File: src/rtl/seq_gen_drv.sv
// seq_gen_drv: drives one command into a sequence-generator DUT and returns its result.
// Handshakes: a transfer happens on a rising edge where valid and ready are both 1;
// valid may not drop before that edge, and the payload is stable while valid is 1.
// Flow: IDLE -> LOAD1 -> LOAD2 -> WAIT -> RESP -> CLEAR -> IDLE. Every output is a flop
// loaded from the next-state decode, so outputs track the state they belong to.
module seq_gen_drv #(
  parameter int unsigned TIMEOUT_SLACK = 2,
  parameter int unsigned CLEAR_CYCLES  = 1
) (
  input  logic        clk,
  input  logic        reset_n,
  input  logic        cmd_valid,
  output logic        cmd_ready,
  input  logic        cmd_mode,
  input  logic [15:0] cmd_order,
  input  logic [63:0] cmd_data,
  output logic        rsp_valid,
  input  logic        rsp_ready,
  output logic [1:0]  rsp_status,
  output logic [63:0] rsp_data,
  output logic [16:0] rsp_cycles,
  output logic        spurious,
  output logic        load,
  output logic        clear,
  output logic        fibonacci,
  output logic        triangle,
  output logic [15:0] order,
  output logic [63:0] data_in,
  input  logic        done,
  input  logic        overflow,
  input  logic        error,
  input  logic [63:0] data_out
);

  localparam logic [2:0] S_IDLE  = 3'd0;
  localparam logic [2:0] S_LOAD1 = 3'd1;
  localparam logic [2:0] S_LOAD2 = 3'd2;
  localparam logic [2:0] S_WAIT  = 3'd3;
  localparam logic [2:0] S_RESP  = 3'd4;
  localparam logic [2:0] S_CLEAR = 3'd5;

  localparam logic [1:0] ST_OK       = 2'b00;
  localparam logic [1:0] ST_OVERFLOW = 2'b01;
  localparam logic [1:0] ST_ERROR    = 2'b10;
  localparam logic [1:0] ST_TIMEOUT  = 2'b11;

  logic [2:0]  state_q, state_d;
  logic [16:0] cnt_q, cnt_d;        // WAIT cycle counter, reused to time CLEAR
  logic        cap_mode_q, cap_mode_d;
  logic [15:0] cap_order_q, cap_order_d;
  logic [63:0] cap_data_q, cap_data_d;

  logic        cmd_ready_q, cmd_ready_d;
  logic        rsp_valid_q, rsp_valid_d;
  logic [1:0]  rsp_status_q, rsp_status_d;
  logic [63:0] rsp_data_q, rsp_data_d;
  logic [16:0] rsp_cycles_q, rsp_cycles_d;
  logic        spurious_q, spurious_d;
  logic        load_q, load_d;
  logic        clear_q, clear_d;
  logic        fibonacci_q, fibonacci_d;
  logic        triangle_q, triangle_d;
  logic [15:0] order_q, order_d;
  logic [63:0] data_in_q, data_in_d;

  // Timeout bound is computed in 17 bits so order=0xFFFF does not wrap.
  logic [16:0] limit;
  logic [16:0] cnt_inc;
  assign limit   = {1'b0, cap_order_q} + 17'(TIMEOUT_SLACK);
  assign cnt_inc = cnt_q + 17'd1;

  // Next-state, capture and response decode.
  always_comb begin
    state_d      = state_q;
    cnt_d        = cnt_q;
    cap_mode_d   = cap_mode_q;
    cap_order_d  = cap_order_q;
    cap_data_d   = cap_data_q;
    rsp_status_d = rsp_status_q;
    rsp_data_d   = rsp_data_q;
    rsp_cycles_d = rsp_cycles_q;
    spurious_d   = spurious_q | ((done | overflow | error) & (state_q != S_WAIT));
    case (state_q)
      S_IDLE: begin
        if (cmd_valid && cmd_ready_q) begin
          cap_mode_d  = cmd_mode;
          cap_order_d = cmd_order;
          cap_data_d  = cmd_data;
          state_d     = S_LOAD1;
        end
      end
      S_LOAD1: state_d = S_LOAD2;
      S_LOAD2: begin
        state_d = S_WAIT;
        cnt_d   = 17'd0;
      end
      S_WAIT: begin
        if (error) begin
          rsp_status_d = ST_ERROR;
          rsp_data_d   = 64'd0;
          rsp_cycles_d = cnt_inc;
          state_d      = S_RESP;
        end else if (overflow) begin
          rsp_status_d = ST_OVERFLOW;
          rsp_data_d   = data_out;
          rsp_cycles_d = cnt_inc;
          state_d      = S_RESP;
        end else if (done) begin
          rsp_status_d = ST_OK;
          rsp_data_d   = data_out;
          rsp_cycles_d = cnt_inc;
          state_d      = S_RESP;
        end else if (cnt_inc == limit) begin
          rsp_status_d = ST_TIMEOUT;
          rsp_data_d   = 64'd0;
          rsp_cycles_d = limit;
          state_d      = S_RESP;
        end else begin
          cnt_d = cnt_inc;
        end
      end
      S_RESP: begin
        if (rsp_ready) begin
          state_d = S_CLEAR;
          cnt_d   = 17'd0;
        end
      end
      S_CLEAR: begin
        if (cnt_q == 17'(CLEAR_CYCLES - 1)) begin
          state_d = S_IDLE;
          cnt_d   = 17'd0;
        end else begin
          cnt_d = cnt_inc;
        end
      end
      default: begin
        state_d = S_IDLE;
        cnt_d   = 17'd0;
      end
    endcase
  end

  // Output decode from the next state so each registered output lines up with its state.
  always_comb begin
    load_d      = (state_d == S_LOAD1) || (state_d == S_LOAD2);
    fibonacci_d = load_d & ~cap_mode_d;
    triangle_d  = load_d & cap_mode_d;
    order_d     = load_d ? cap_order_d : 16'd0;
    data_in_d   = load_d ? cap_data_d : 64'd0;
    cmd_ready_d = (state_d == S_IDLE);
    rsp_valid_d = (state_d == S_RESP);
    clear_d     = (state_d == S_CLEAR);
  end

  // State, capture and output registers; reset clears everything immediately.
  always_ff @(posedge clk or negedge reset_n) begin
    if (!reset_n) begin
      state_q      <= S_IDLE;
      cnt_q        <= 17'd0;
      cap_mode_q   <= 1'b0;
      cap_order_q  <= 16'd0;
      cap_data_q   <= 64'd0;
      cmd_ready_q  <= 1'b0;
      rsp_valid_q  <= 1'b0;
      rsp_status_q <= 2'b00;
      rsp_data_q   <= 64'd0;
      rsp_cycles_q <= 17'd0;
      spurious_q   <= 1'b0;
      load_q       <= 1'b0;
      clear_q      <= 1'b0;
      fibonacci_q  <= 1'b0;
      triangle_q   <= 1'b0;
      order_q      <= 16'd0;
      data_in_q    <= 64'd0;
    end else begin
      state_q      <= state_d;
      cnt_q        <= cnt_d;
      cap_mode_q   <= cap_mode_d;
      cap_order_q  <= cap_order_d;
      cap_data_q   <= cap_data_d;
      cmd_ready_q  <= cmd_ready_d;
      rsp_valid_q  <= rsp_valid_d;
      rsp_status_q <= rsp_status_d;
      rsp_data_q   <= rsp_data_d;
      rsp_cycles_q <= rsp_cycles_d;
      spurious_q   <= spurious_d;
      load_q       <= load_d;
      clear_q      <= clear_d;
      fibonacci_q  <= fibonacci_d;
      triangle_q   <= triangle_d;
      order_q      <= order_d;
      data_in_q    <= data_in_d;
    end
  end

  assign cmd_ready  = cmd_ready_q;
  assign rsp_valid  = rsp_valid_q;
  assign rsp_status = rsp_status_q;
  assign rsp_data   = rsp_data_q;
  assign rsp_cycles = rsp_cycles_q;
  assign spurious   = spurious_q;
  assign load       = load_q;
  assign clear      = clear_q;
  assign fibonacci  = fibonacci_q;
  assign triangle   = triangle_q;
  assign order      = order_q;
  assign data_in    = data_in_q;

endmodule

File: config.mk
export PLATFORM = ihp-sg13g2
export DESIGN_NAME = seq_gen_drv
export DESIGN_NICKNAME = d
export VERILOG_FILES = /design/src/rtl/seq_gen_drv.sv
export SDC_FILE = /design/constraint.sdc
export NUM_CORES = 1
export LEC_CHECK = 0
export BUFFER_PORTS_ARGS = -buffer_cell sg13g2_buf_2
export CORE_ASPECT_RATIO = 1.25
export CORE_MARGIN = 20
export CORE_UTILIZATION = 50
export DETAILED_ROUTE_END_ITERATION = 8
export PLACE_DENSITY = 0.77
export SYNTH_ARGS = -nofsm -noshare
export SYNTH_HDL_FRONTEND = slang
export SYNTH_SLANG_ARGS = --single-unit
export TNS_END_PERCENT = 100
File: constraint.sdc
create_clock -name clk -period 4.98 [get_ports clk]
set_input_delay 1.494 -clock clk [delete_from_list [all_inputs] [get_ports clk]]
set_output_delay 1.494 -clock clk [all_outputs]
set_load 0.005 [all_outputs]
== Word level (Yosys, flattened, before mapping) ==
Cells that the tools add are included.

* Bitwise operators: 8
* Add/subtract/negate cells: 2
* Reduce and logical (&&, ||, !) cells: 9
* Eq/ne operators: 16
* Multiplexer cells: 35

{| class="wikitable"
|+ Operator list
! operator !! count
|-
| $mux 64 || 7
|-
| $mux 17 || 10
|-
| $pmux 17 s4 || 1
|-
| $mux 16 || 3
|-
| $mux 3 || 7
|-
| $pmux 3 s6 || 1
|-
| $add 16x2->17 const B || 1
|-
| $add 17x1->17 const B || 1
|-
| $eq 17x17->1 || 1
|-
| $logic_not 17->1 || 1
|-
| $eq 3x3->1 const B || 4
|-
| $ne 2x2->1 const B || 5
|-
| $eq 3x2->1 const B || 3
|-
| $mux 2 || 4
|-
| $eq 3x1->1 const B || 2
|-
| $logic_not 3->1 || 2
|-
| $reduce_and 6->1 || 1
|-
| $reduce_bool 4->1 || 1
|-
| $and 1x1->1 || 3
|-
| $ne 3x2->1 const B || 1
|-
| $or 1x1->1 || 3
|-
| $mux 1 || 2
|-
| $not 1->1 || 2
|-
| $reduce_and 2->1 || 1
|-
| other kinds (3) || 3
|}

* Word-level logic and storage cells: 87
* Flip-flop bits (word level): 271
* Output and inout bits: 170
* Input bits: 152

== Depth between registers and ports, before layout ==
Gate-level depths: netlist of run 1.

* Depth in word-level cells: 10
* Mapped depth: 15
* Mapped depth without buffers: 9

== Least setup slack after synthesis of run 1 ==
No wires, ideal clock.

* Kind: in2reg
* Start: input port overflow
* End: register cnt_q[9]
* Library setup time: 0.122 ns
* Arrival time: 2.300 ns
* Data required time: 4.858 ns
* Cell stages on the path: 7
* Path slack: 2.558 ns
* Path buffers: 1
* Cell sequence: nor2_1 -> nand2b_1 -> a21o_1 -> a21o_1 -> buf_2 -> nor2_1 -> mux2_1

* Cells in the longest elaborated chain, start to end: 2

{| class="wikitable"
|+ RTL lines
! what !! line !! RTL
|-
| start, declared || 30 || <nowiki>input logic overflow,</nowiki>
|-
| $ne 2x2->1 (no source line) || - ||
|-
| $reduce_and 6->1 (no source line) || - ||
|-
| end signal, assigned || 177 || <nowiki>cnt_q <= cnt_d;</nowiki>
|-
| end, declared || 48 || <nowiki>logic [16:0] cnt_q, cnt_d;</nowiki>
|}

Every way passes these cells.
A chain may end at the register's enable or synchronous reset.

== Worst setup path in the final report of run 1 ==
* Start: register cnt_q[2]
* End: register rsp_data_q[16], in the netlist rsp_data[16]

* Cells in the longest elaborated chain, start to end: 4

{| class="wikitable"
|+ RTL lines
! what !! line !! RTL
|-
| $add 17x1->17 || 70 || <nowiki>assign cnt_inc = cnt_q + 17'd1;</nowiki>
|-
| $eq 17x17->1 || 113 || <nowiki>end else if (cnt_inc == limit) begin</nowiki>
|-
| $reduce_bool 4->1 (no source line) || - ||
|-
| $reduce_and 2->1 (no source line) || - ||
|-
| end signal, assigned || 184 || <nowiki>rsp_data_q <= rsp_data_d;</nowiki>
|-
| end, declared || 56 || <nowiki>logic [63:0] rsp_data_q, rsp_data_d;</nowiki>
|}

Every way passes these cells.

==> key figures, run 1 <==
Timing
  – Period utilization: 65.2%
  – Final Hold Viols: 0
  – RSZ-0062 raised after global routing: no
  – Worst-margin pin slew: 692 ps
  – Pins over their fanout limit: 0
  – Final worst slack: 1730 ps
  – Fin. max-slew vios: 0
  – Endpoints failing setup: 0
  – Fin Clk Skew: 9.95 ps
  – Fmax: 0.308 GHz
  – Final min period: 3250 ps
  – Post-route setup TNS: 0 ps
  – Max_slew headroom: 72.4%

Final layout
  – Share of cells above drive strength 1: 27.6%
  – Antenna cells: 0
  – Area grow syn2layout: 22.4%
  – Post-layout util: 62.5%
  – # nets final: 1,518
  – Filler-free cell count of the finished design: 1,371

Clock network
  – CTS root buf: buf_8
  – Hold Buf Count CTS: 0
  – CTS Buf Count: 43
  – Number of H-tree levels: 3
  – Clock latency on the worst-skew pair: 300 ps
  – TritonCTS clock tree: done
  – Setup bufs post-CTS: 0
  – Clock buffer depth: 3
  – Post-CTS Resized: 0
  – Clk pin slew, worst setup/hold paths: 30 ps
  – CTS Sinks: 271

Placed design
  – Pre-CTS WS: 1660 ps
  – Placed insts: 1,321
  – Detail Placement HPWL: 36.1 mm
  – Routability cong.: 0.639
  – PortBufs: 321

Route
  – TritonRoute pass-1 iters: 5
  – Drt wl/cell: 32.8 um
  – DR top layer: Metal5
  – Vias per cell: 6.18
  – Vias: 8,467
  – DRC: 0
  – WL final: 44.9 mm
  – Initial DRC count: 460
  – Metal4 WL: 1.37 mm
  – Detail Route Antenna Nets: 0
  – DR WL Metal3: 19.8 mm
  – Metal2 WL: 23.7 mm

Synth
  – Primary FF master, synth: dfrbpq_1
  – Sequential area share after synthesis: 62.2%
  – Post-Syn Area per Cell: 21.9 um2
  – Ranking of synthesized cells by area: dfrbpq_1 (62%), mux2_1 (8.7%), and2_1 (6.7%)
  – Gate Count Post-Synth: 973
  – Synth area leader: dfrbpq_1
  – Syn nets: 1,125
  – Combinational family with the most area after synthesis: simple AND/OR/NAND/NOR gates
  – Simple-gate share of the synthesized area: 14.0%
  – Mux contribution to synthesized area: 8.67%
  – Commonest cells in the netlist: dfrbpq_1 (271), and2_1 (158), mux2_1 (102)
  – Library cells used by synthesis: 33
  – Post-synthesis xor/xnor area fraction: 2.72%
  – Synth warnings: 1
  – Synthesized area: 21,300 um2
  – Synth top area share: 62.2%
  – Post-synthesis compound-gate area fraction: 7.67%
  – Most numerous cell in the Yosys netlist: dfrbpq_1
  – #FFs+latches synth: 271

Power
  – Tot Pwr: 8.04 mW
  – Worst VDD drop: 3.75 mV
  – Cell area power density: 308 nW/um2
  – LEAKAGE: 1200 nW

Status
  – Status: complete, no violations

Global route
  – Initial antenna violation count: 0
  – Pin count of the biggest net entering global routing: 9
  – Grt ovf: 0
  – GRT Total Usage: 9.56%
  – Number of global-route vias before repair: 8,923
  – First-pass GRT wire length: 66.5 mm

Flow run
  – Max-Cap Viols: 0

Die
  – Die Ht: 271 um
  – Starting Density: 51.0%
  – Taps Inserted: 0
  – Top Ports: 322
  – Cell Rows: 60
  – Die area: 60,900 um2
  – Core area: 41,800 um2
  – Die Wd: 225 um

Min path
  – Min-delay worst type: register to register

Setup path
  – Crit path required time: 5160 ps
  – Worst reg-to-reg setup slack: 1730 ps
  – CP startpoint kind: register
  – Crit path kind: register to register
  – CP Capture Type: register
  – Worst EP arrival: 3430 ps
  – CP Max Fanout: 8
==> registers in the layout, summed over array words and instances (netlist names), 2 cells and up <==
signal,cells
cap_order_q,16
rsp_data,64
state_q,3
order,16
data_in,64
rsp_cycles,17
cap_data_q,64
cnt_q,17
rsp_status,2
==> power by group <==
part	switching [mW]	internal (mW)
sequential	0.273	4.17
combinational	0.786	0.887
clock	0.625	1.29
total	1.68	6.36
==> path summary, 6_finish.rpt <==
kind	startpoint	to	cells past startpoint
setup reg to reg	cnt_q[2]	rsp_data[16]	13
min in group asynchronous	reset_n	cap_data_q[20]	1
max in group asynchronous	reset_n	order[12]	6
setup / recovery	cnt_q[2]	rsp_data[16]	13
hold reg to reg	spurious	spurious	1
hold / removal	spurious	spurious	1
==> cells by family (layout without fill, tap and decap cells) <==
| logic type | count (synthesis) | after routing |
|---|---|---|
| muxes | 102 | 102 |
| xor gates and xnor gates | 40 | 40 |
| AOI/OAI and AO/OA | 146 | 146 |
| and+or+nand+nor | 320 | 320 |
| buffers and inverters | 94 | 492 |
| DFF | 271 | 271 |
==> layout make-up <==
type,instances,area (um2)
fillers,1934,15700
repair buffers,428,3690
inverters,14,76.2
flip-flops and latches,271,13300
clock inverters,1,5.44
multi-input cells,608,7050
clock buffers,49,2030
==> worst max-delay path, stage by stage (launching register included) <==
cell and delay [ps]:
dfrbpq_1 270, nand4_1 480, nor4_2 390, nor2b_2 210, a221oi_1 90, a221oi_1 230, nand4_1 250, o21ai_1 220
nand2b_2 220, buf_1 180, buf_1 150, buf_1 130, buf_1 150, a21o_1 140
==> routing by layer <==
metal	global-route usage [%]	vias up
Metal5	0	-
Metal3	14.9	200
Metal2	24.3	3963
Metal4	0.0361	4
Metal1	-	4300
==> layout by cell type (no fill, tap or decap), drive strengths merged <==
cell	Yosys	layout
nand4	13	13
nor4	13	13
a22oi	2	2
or2	9	9
and3	9	9
inv	14	15
nand3	14	14
a21oi	16	16
nor2b	10	10
nand2	37	37
and2	158	158
mux2	102	102
dfrbpq	271	271
a21o	73	73
nand3b	1	1
and4	3	3
or4	2	2
xnor2	26	26
o21ai	47	47
nand2b	12	12
or3	2	2
buf	80	477
nor2	25	25
xor2	14	14
a221oi	8	8
nor3	12	12
==> stage by stage <==
step	area [um2]	hold WS, ps
global route	26100	305
finish	26100	289
global placement	24100	278
detailed placement	24100	289
floorplan	21300	273
CTS	26100	296
(Power assumes the default switching activity.)
==> run 2, diff against run 1 <==
Settings changed: CORE_UTILIZATION 50 to 48, PLACE_DENSITY 0.77 to 0.78.
Clock period 4.98 ns to 2.9 ns, I/O delays scaled along.
==> run 2 against run 1 <==
Power up 72%; die area up 3.5%; via count up 1.4%; flip-flop and latch count unchanged; final cell count up 1.8%; critical path type unchanged; largest power group unchanged.
==> key figures, run 2 (synthesis gave the netlist of run 1 again) <==
Status
  – Status: complete, no violations (unchanged)

Route
  – DRC: 0 (unchanged)
  – Initial DRC count: 587 (was 460)
  – WL final: 45.5 mm (was 44.9 mm)
  – TritonRoute pass-1 iters: 5 (unchanged)
  – Detail Route Antenna Nets: 0 (unchanged)
  – Vias per cell: 6.15 (was 6.18)
  – Vias: 8,589 (was 8,467)
  – Drt wl/cell: 32.6 um (was 32.8 um)

Setup path
  – CP startpoint kind: register (unchanged)
  – Worst setup path startpoint: cnt_q[6] (was cnt_q[2])
  – Largest stage delay, worst path: 330 ps (was 480 ps)
  – Worst EP arrival: 2830 ps (was 3430 ps)
  – CP top delay family: simple AND/OR/NAND/NOR gates (unchanged)
  – Worst path cell trace: nand3_1 > or4_1 > nor4_1 > nor2_1 > a221oi_1 > nand4_1 > o21ai_1 > nand2b_2 > buf_1 > buf_1 > a21o_1 (was nand4_1 > nor4_2 > nor2b_2 > a221oi_1 > a221oi_1 > nand4_1 > o21ai_1 > nand2b_2 > buf_1 > buf_1 > buf_1 > buf_1 > a21o_1)
  – Crit path top cell by count: buf_1 (unchanged)
  – CP Max Fanout: 8 (unchanged)
  – R2r startpoint: cnt_q[6] (was cnt_q[2])
  – Slowest cell on crit path: or4_1 (was nand4_1)
  – CP Capture Type: register (unchanged)
  – Buffers & Inverters on Critical Path: 2 (was 4)
  – Crit path kind: register to register (unchanged)
  – Crit path required time: 3080 ps (was 5160 ps)

Timing
  – Final worst slack: 257 ps (was 1730 ps)
  – Fin. max-slew vios: 0 (unchanged)
  – Final min period: 2640 ps (was 3250 ps)
  – Worst-margin pin slew: 564 ps (was 692 ps)
  – Max_slew headroom: 77.5% (was 72.4%)
  – Post-route setup TNS: 0 ps (unchanged)
  – Fmax: 0.378 GHz (was 0.308 GHz)
  – Period utilization: 91.1% (was 65.2%)
  – Fin Clk Skew: 11.2 ps (was 9.95 ps)
  – Pins over their fanout limit: 0 (unchanged)
  – Final Hold Viols: 0 (unchanged)
  – Endpoints failing setup: 0 (unchanged)
  – RSZ-0062 raised after global routing: no (unchanged)

Power
  – Worst VDD drop: 9.23 mV (was 3.75 mV)
  – Reg power frac: 55.1% (was 55.3%)
  – Switching Share: 21.0% (was 20.9%)
  – Cell area power density: 526 nW/um2 (was 308 nW/um2)
  – LEAKAGE: 1280 nW (was 1200 nW)
  – P_sw: 2.91 mW (was 1.68 mW)
  – Comb power frac: 21.0% (was 20.8%)
  – Clock Power Share: 23.9% (about the same)
  – P_int: 10.9 mW (was 6.36 mW)

Clock network
  – Clock buffer depth: 3 (unchanged)
  – Clock latency on the worst-skew pair: 310 ps (was 300 ps)
  – CTS Buf Count: 43 (unchanged)
  – CTS root buf: buf_8 (unchanged)
  – CTS Sinks: 271 (unchanged)
  – Number of H-tree levels: 3 (unchanged)
  – Hold Buf Count CTS: 0 (unchanged)
  – Clk pin slew, worst setup/hold paths: 30 ps (about the same)
  – TritonCTS clock tree: done (unchanged)

Placed design
  – Routability cong.: 0.581 (was 0.639)
  – PortBufs: 321 (unchanged)
  – Detail Placement HPWL: 36.6 mm (was 36.1 mm)
  – Pre-CTS WS: 248 ps (was 1660 ps)

Final layout
  – Commonest cells after routing, fill and taps aside: buf_2 (328), dfrbpq_1 (271), and2_1 (158) (was buf_2 (321), dfrbpq_1 (271), and2_1 (158))
  – Fill count: 2,046 (was 1,934)
  – Area grow syn2layout: 23.5% (was 22.4%)
  – # nets final: 1,543 (was 1,518)
  – Commonest non-fill, non-tap cell in the layout: buf_2 (unchanged)
  – Share of cells above drive strength 1: 27.7% (was 27.6%)
  – Antenna cells: 0 (unchanged)

Global route
  – Grt ovf: 0 (unchanged)
  – Number of global-route vias before repair: 8,892 (was 8,923)
  – GRT Total Usage: 9.37% (was 9.56%)
  – Pin count of the biggest net entering global routing: 9 (unchanged)
  – Initial antenna violation count: 0 (unchanged)
  – First-pass GRT wire length: 67.4 mm (was 66.5 mm)

Die
  – Cell Rows: 61 (was 60)
  – Die Ht: 276 um (was 271 um)
  – Top Ports: 322 (unchanged)
  – Die area: 63,000 um2 (was 60,900 um2)
  – Starting Density: 49.2% (was 51.0%)
  – Taps Inserted: 0 (unchanged)
  – Die Wd: 229 um (was 225 um)
  – Core area: 43,400 um2 (was 41,800 um2)

Min path
  – Min-delay src: spurious (unchanged)
  – Min-delay worst type: register to register (unchanged)

Flow run
  – Max-Cap Viols: 0 (unchanged)
run 2: cell count changes in the layout (fill, tap and decap cells not counted), sizes merged:
cell,delta
buf,+25
run 2: path summary, 6_finish.rpt:
check	slack (ps)	depth (start not counted)	end
setup / recovery	260	11	rsp_data[27]
hold / removal	290	1	spurious
setup reg to reg	260	11	rsp_data[27]
hold reg to reg	290	1	spurious
max in group asynchronous	1370	4	cap_data_q[41]
min in group asynchronous	920	2	cap_data_q[21]
run 2: timing repair:
action                                  4_1_cts  5_1_grt
endpoints found under the hold margin         0        0
gates resized for setup                       0        0
setup buffers                                 0        3
endpoints found under the setup margin        0       30
run 2: final cells by class:
cell class	count	area, um2	area share [%]
flip-flops and latches	271	13300	50.4
inverters	14	76.2	0.289
repair buffers	453	3910	14.8
clock inverters	1	5.44	0.0207
clock buffers	49	2030	7.69
multi-input cells	608	7050	26.8
run 2: per-layer routing:
layer | vias up | GRT usage (%) | part of all wire (%) | routed length [um]
Metal5 | - | 0 | 0.059 | 27
Metal4 | 2 | 0.199 | 4.6 | 2090
Metal3 | 259 | 13.4 | 40 | 18300
Metal2 | 3981 | 25.1 | 55 | 25100
Metal1 | 4347 | - | - | -
run 2: worst register-to-register path, stage by stage, from the launching register on:
cell	delay [ps]
dfrbpq_1	270
nand3_1	300
or4_1	330
nor4_1	180
nor2_1	70
a221oi_1	180
nand4_1	270
o21ai_1	260
nand2b_2	180
buf_1	180
buf_1	160
a21o_1	140
run 2: power groups by stage:
stage	clock (mW)	sequential, mW	combinational (mW)
floorplan	0	7.49	1.78
global placement	0	7.64	2.87
detailed placement	0	7.66	2.94
CTS	3.34	7.64	2.95
global route	3.46	7.73	3.19
finish	3.31	7.63	2.91
run 2: metrics by stage:
| step | instance area [um2] | power [mW] | instances | hold WS, ps | utilization, % |
|---|---|---|---|---|---|
| detailed placement | 24300 | 10.6 | 1343 | 279 | 56.0 |
| finish | 26300 | 13.8 | 1396 | 289 | 60.7 |
| CTS | 26300 | 13.9 | 1393 | 286 | 60.7 |
| floorplan | 21300 | 9.28 | 973 | 273 | - |
| global placement | 24300 | 10.5 | 1341 | 275 | 55.9 |
| global route | 26300 | 14.4 | 1396 | 298 | 60.7 |
==> run 3, diff against run 2 <==
Settings changed: ABC_AREA from default to 1.
==> run 3 against run 2 <==
Maximum frequency down 2.8%; clock power about the same; wire length down 0.22%; non-clock buffer count is 3 lower; sequential power shrank 2%; clock skew shrank 4.5 ps; worst setup slack lost 76 ps; design area fell by 1.2%; count of clock-buffer cells in the layout did not move; combinational power about the same; critical endpoint is now rsp_data[26].
==> key figures, run 3 <==
Power
  – Worst VDD drop: 13.5 mV (was 9.23 mV)
  – LEAKAGE: 1210 nW (was 1280 nW)
  – Cell area power density: 527 nW/um2 (was 526 nW/um2)

Timing
  – Period utilization: 93.7% (was 91.1%)
  – Worst-margin pin slew: 421 ps (was 564 ps)
  – Final min period: 2720 ps (was 2640 ps)
  – RSZ-0062 raised after global routing: no (unchanged)
  – Fin. max-slew vios: 0 (unchanged)
  – Final Hold Viols: 0 (unchanged)
  – Fmax: 0.368 GHz (was 0.378 GHz)
  – Fin Clk Skew: 6.77 ps (was 11.2 ps)
  – Post-route setup TNS: 0 ps (unchanged)
  – Pins over their fanout limit: 0 (unchanged)
  – Max_slew headroom: 83.2% (was 77.5%)
  – Endpoints failing setup: 0 (unchanged)

Status
  – Status: complete, no violations (unchanged)

Route
  – Initial DRC count: 438 (was 587)
  – Detail Route Antenna Nets: 0 (unchanged)
  – TritonRoute pass-1 iters: 5 (unchanged)
  – Vias per cell: 5.62 (was 6.15)
  – DR WL Metal3: 18.8 mm (was 18.3 mm)
  – WL final: 45.4 mm (was 45.5 mm)
  – Metal4 WL: 1.28 mm (was 2.09 mm)
  – Metal2 WL: 25.4 mm (was 25.1 mm)
  – Vias: 9,103 (was 8,589)
  – DRC: 0 (unchanged)
  – Drt wl/cell: 28.1 um (was 32.6 um)

Synth
  – Gate Count Post-Synth: 1,178 (was 973)
  – Library cells used by synthesis: 25 (was 33)
  – Primary FF master, synth: dfrbpq_1 (unchanged)
  – Most numerous cell in the Yosys netlist: dfrbpq_1 (unchanged)
  – Post-Syn Area per Cell: 17.7 um2 (was 21.9 um2)
  – Commonest cells in the netlist: dfrbpq_1 (271), inv_1 (194), o21ai_1 (169) (was dfrbpq_1 (271), and2_1 (158), mux2_1 (102))
  – Syn nets: 1,330 (was 1,125)
  – Synth area leader: dfrbpq_1 (unchanged)
  – Sequential area share after synthesis: 63.8% (was 62.2%)
  – Ranking of synthesized cells by area: dfrbpq_1 (64%), o21ai_1 (7.4%), nand2_1 (5.7%) (was dfrbpq_1 (62%), mux2_1 (8.7%), and2_1 (6.7%))
  – #FFs+latches synth: 271 (unchanged)
  – Synth warnings: 1 (unchanged)
  – Synthesized area: 20,800 um2 (was 21,300 um2)
  – Synth top area share: 63.8% (was 62.2%)

Placed design
  – Placed Area: 24,000 um2 (was 24,300 um2)
  – Routability cong.: 0.592 (was 0.581)
  – PortBufs: 321 (unchanged)
  – Detail Placement HPWL: 36.0 mm (was 36.6 mm)

Final layout
  – Multi-input gate area: 5790 um2 (was 7050 um2)
  – # nets final: 1,766 (was 1,543)
  – Fill count: 2,042 (was 2,046)
  – Antenna cells: 0 (unchanged)
  – Commonest non-fill, non-tap cell in the layout: buf_2 (unchanged)
  – Post-layout util: 61.7% (was 60.7%)
  – Post-route cell area: 26,000 um2 (was 26,300 um2)
  – Register area: 13,300 um2 (unchanged)
  – Commonest cells after routing, fill and taps aside: buf_2 (325), dfrbpq_1 (271), inv_1 (195) (was buf_2 (328), dfrbpq_1 (271), and2_1 (158))
  – Area grow syn2layout: 25.1% (was 23.5%)
  – Share of cells above drive strength 1: 24.0% (was 27.7%)

Global route
  – Number of global-route vias before repair: 9,205 (was 8,892)
  – Initial antenna violation count: 0 (unchanged)
  – Pin count of the biggest net entering global routing: 9 (unchanged)
  – Grt ovf: 0 (unchanged)
  – GRT Total Usage: 9.49% (was 9.37%)
  – First-pass GRT wire length: 67.0 mm (was 67.4 mm)

Clock network
  – Number of H-tree levels: 3 (unchanged)
  – TritonCTS clock tree: done (unchanged)
  – Clk pin slew, worst setup/hold paths: 30 ps (about the same)
  – CTS Sinks: 271 (unchanged)
  – Clock buffer depth: 3 (unchanged)
  – CTS root buf: buf_8 (unchanged)
  – Clock latency on the worst-skew pair: 300 ps (was 310 ps)
  – CTS Buf Count: 43 (unchanged)

Die
  – Core area: 42,100 um2 (was 43,400 um2)
  – Top Ports: 322 (unchanged)
  – Cell Rows: 60 (was 61)
  – Die Ht: 273 um (was 276 um)
  – Die area: 61,700 um2 (was 63,000 um2)
  – Starting Density: 49.4% (was 49.2%)
  – Die Wd: 226 um (was 229 um)
  – Taps Inserted: 0 (unchanged)

Min path
  – Min-delay worst type: register to register (unchanged)

Setup path
  – CP Max Fanout: 8 (unchanged)
  – CP Capture Type: register (unchanged)
  – Worst path cell trace: nand2_2 > nor3_2 > nand3_1 > nor3_2 > nand3_1 > nor3_2 > nand4_1 > xor2_1 > xnor2_1 > nand3_1 > nand2_2 > nand2_2 > buf_2 > buf_1 > nand2_1 > o21ai_1 (was nand3_1 > or4_1 > nor4_1 > nor2_1 > a221oi_1 > nand4_1 > o21ai_1 > nand2b_2 > buf_1 > buf_1 > a21o_1)
  – Worst EP arrival: 2900 ps (was 2830 ps)
  – CP top delay family: simple AND/OR/NAND/NOR gates (unchanged)
  – Crit path required time: 3080 ps (about the same)
  – Largest stage delay, worst path: 280 ps (was 330 ps)
  – Slowest cell on crit path: nand4_1 (was or4_1)
  – Buffers & Inverters on Critical Path: 2 (unchanged)
  – CP startpoint kind: register (unchanged)
  – Crit path kind: register to register (unchanged)

Flow run
  – Max-Cap Viols: 0 (unchanged)
[run 3: cell count changes in the layout (fill, tap and decap cells not counted), moves of 21 or more]
cell,delta
inv_1,+180
mux2_1,-93
o21ai_1,+122
nor2_1,+94
nand2b_1,+63
nand2_1,+126
and2_1,-158
a21o_1,-51
nand3_1,+21
[run 3: path summary, 6_finish.rpt]
check                         start            end  slack (ps)  depth (start not counted)
setup / recovery           cnt_q[0]   rsp_data[26]         180                         16
hold / removal             spurious       spurious         280                          1
setup reg to reg           cnt_q[0]   rsp_data[26]         180                         16
hold reg to reg            spurious       spurious         280                          1
max in group asynchronous   reset_n   rsp_data[10]        1340                          4
min in group asynchronous   reset_n  cap_data_q[8]        1010                          2
[run 3: timing repair]
| item | in CTS | in global routing |
|---|---|---|
| resized for setup | 0 | 1 |
| hold buffers | 0 | 0 |
| endpoints found under the setup margin | 0 | 31 |
| setup buffers | 0 | 1 |
[run 3: layout make-up]
type                    instances  area share, %
flip-flops and latches        271           51.0
multi-input cells             654           22.2
repair buffers                450           14.8
clock buffers                  49           7.79
inverters                     194           4.06
clock inverters                 1         0.0209
[run 3: power breakdown]
| group | switching, mW | total, mW | internal, mW |
|---|---|---|---|
| sequential | 0.358 | 7.46 | 7.11 |
| clock | 1.09 | 3.32 | 2.22 |
| combinational | 1.65 | 2.93 | 1.28 |
| total | 3.10 | 13.7 | 10.6 |
[run 3: worst register-to-register path: cells and delay by family, from the launching register on]
kind            cells  stage delay (ps)
compound gates      1               50
simple gates       11             1610
buf+inv             2              320
xor+xnor            2              370
flops               1              260
[run 3: cells by family after synthesis]
kind of cell	Yosys count	synth area share, %
AND/OR/NAND/NOR	424	16.4
flip-flops	271	63.8
buffers and inverters	253	8.36
AO/OA/AOI/OAI	198	9.03
XOR/XNOR	23	1.61
multiplexers	9	0.785
[run 3: stage by stage]
step                      hold WS (ps)  instances  power (mW)  worst slack, ps
final                              284       1619        13.7              182
after CTS                          287       1618        13.8              269
after detailed placement           279       1568        10.4              320
after floorplan                    273       1178        9.10              852
after global placement             274       1568        10.3              463
after global routing               301       1619        14.3             10.2
[run 3: layer usage]
| layer | global-route usage, % | part of all wire [%] |
|---|---|---|
| Metal2 | 25.1 | 56 |
| Metal3 | 13.9 | 41 |
| Metal4 | 0.316 | 2.8 |
| Metal5 | 0 | 0 |
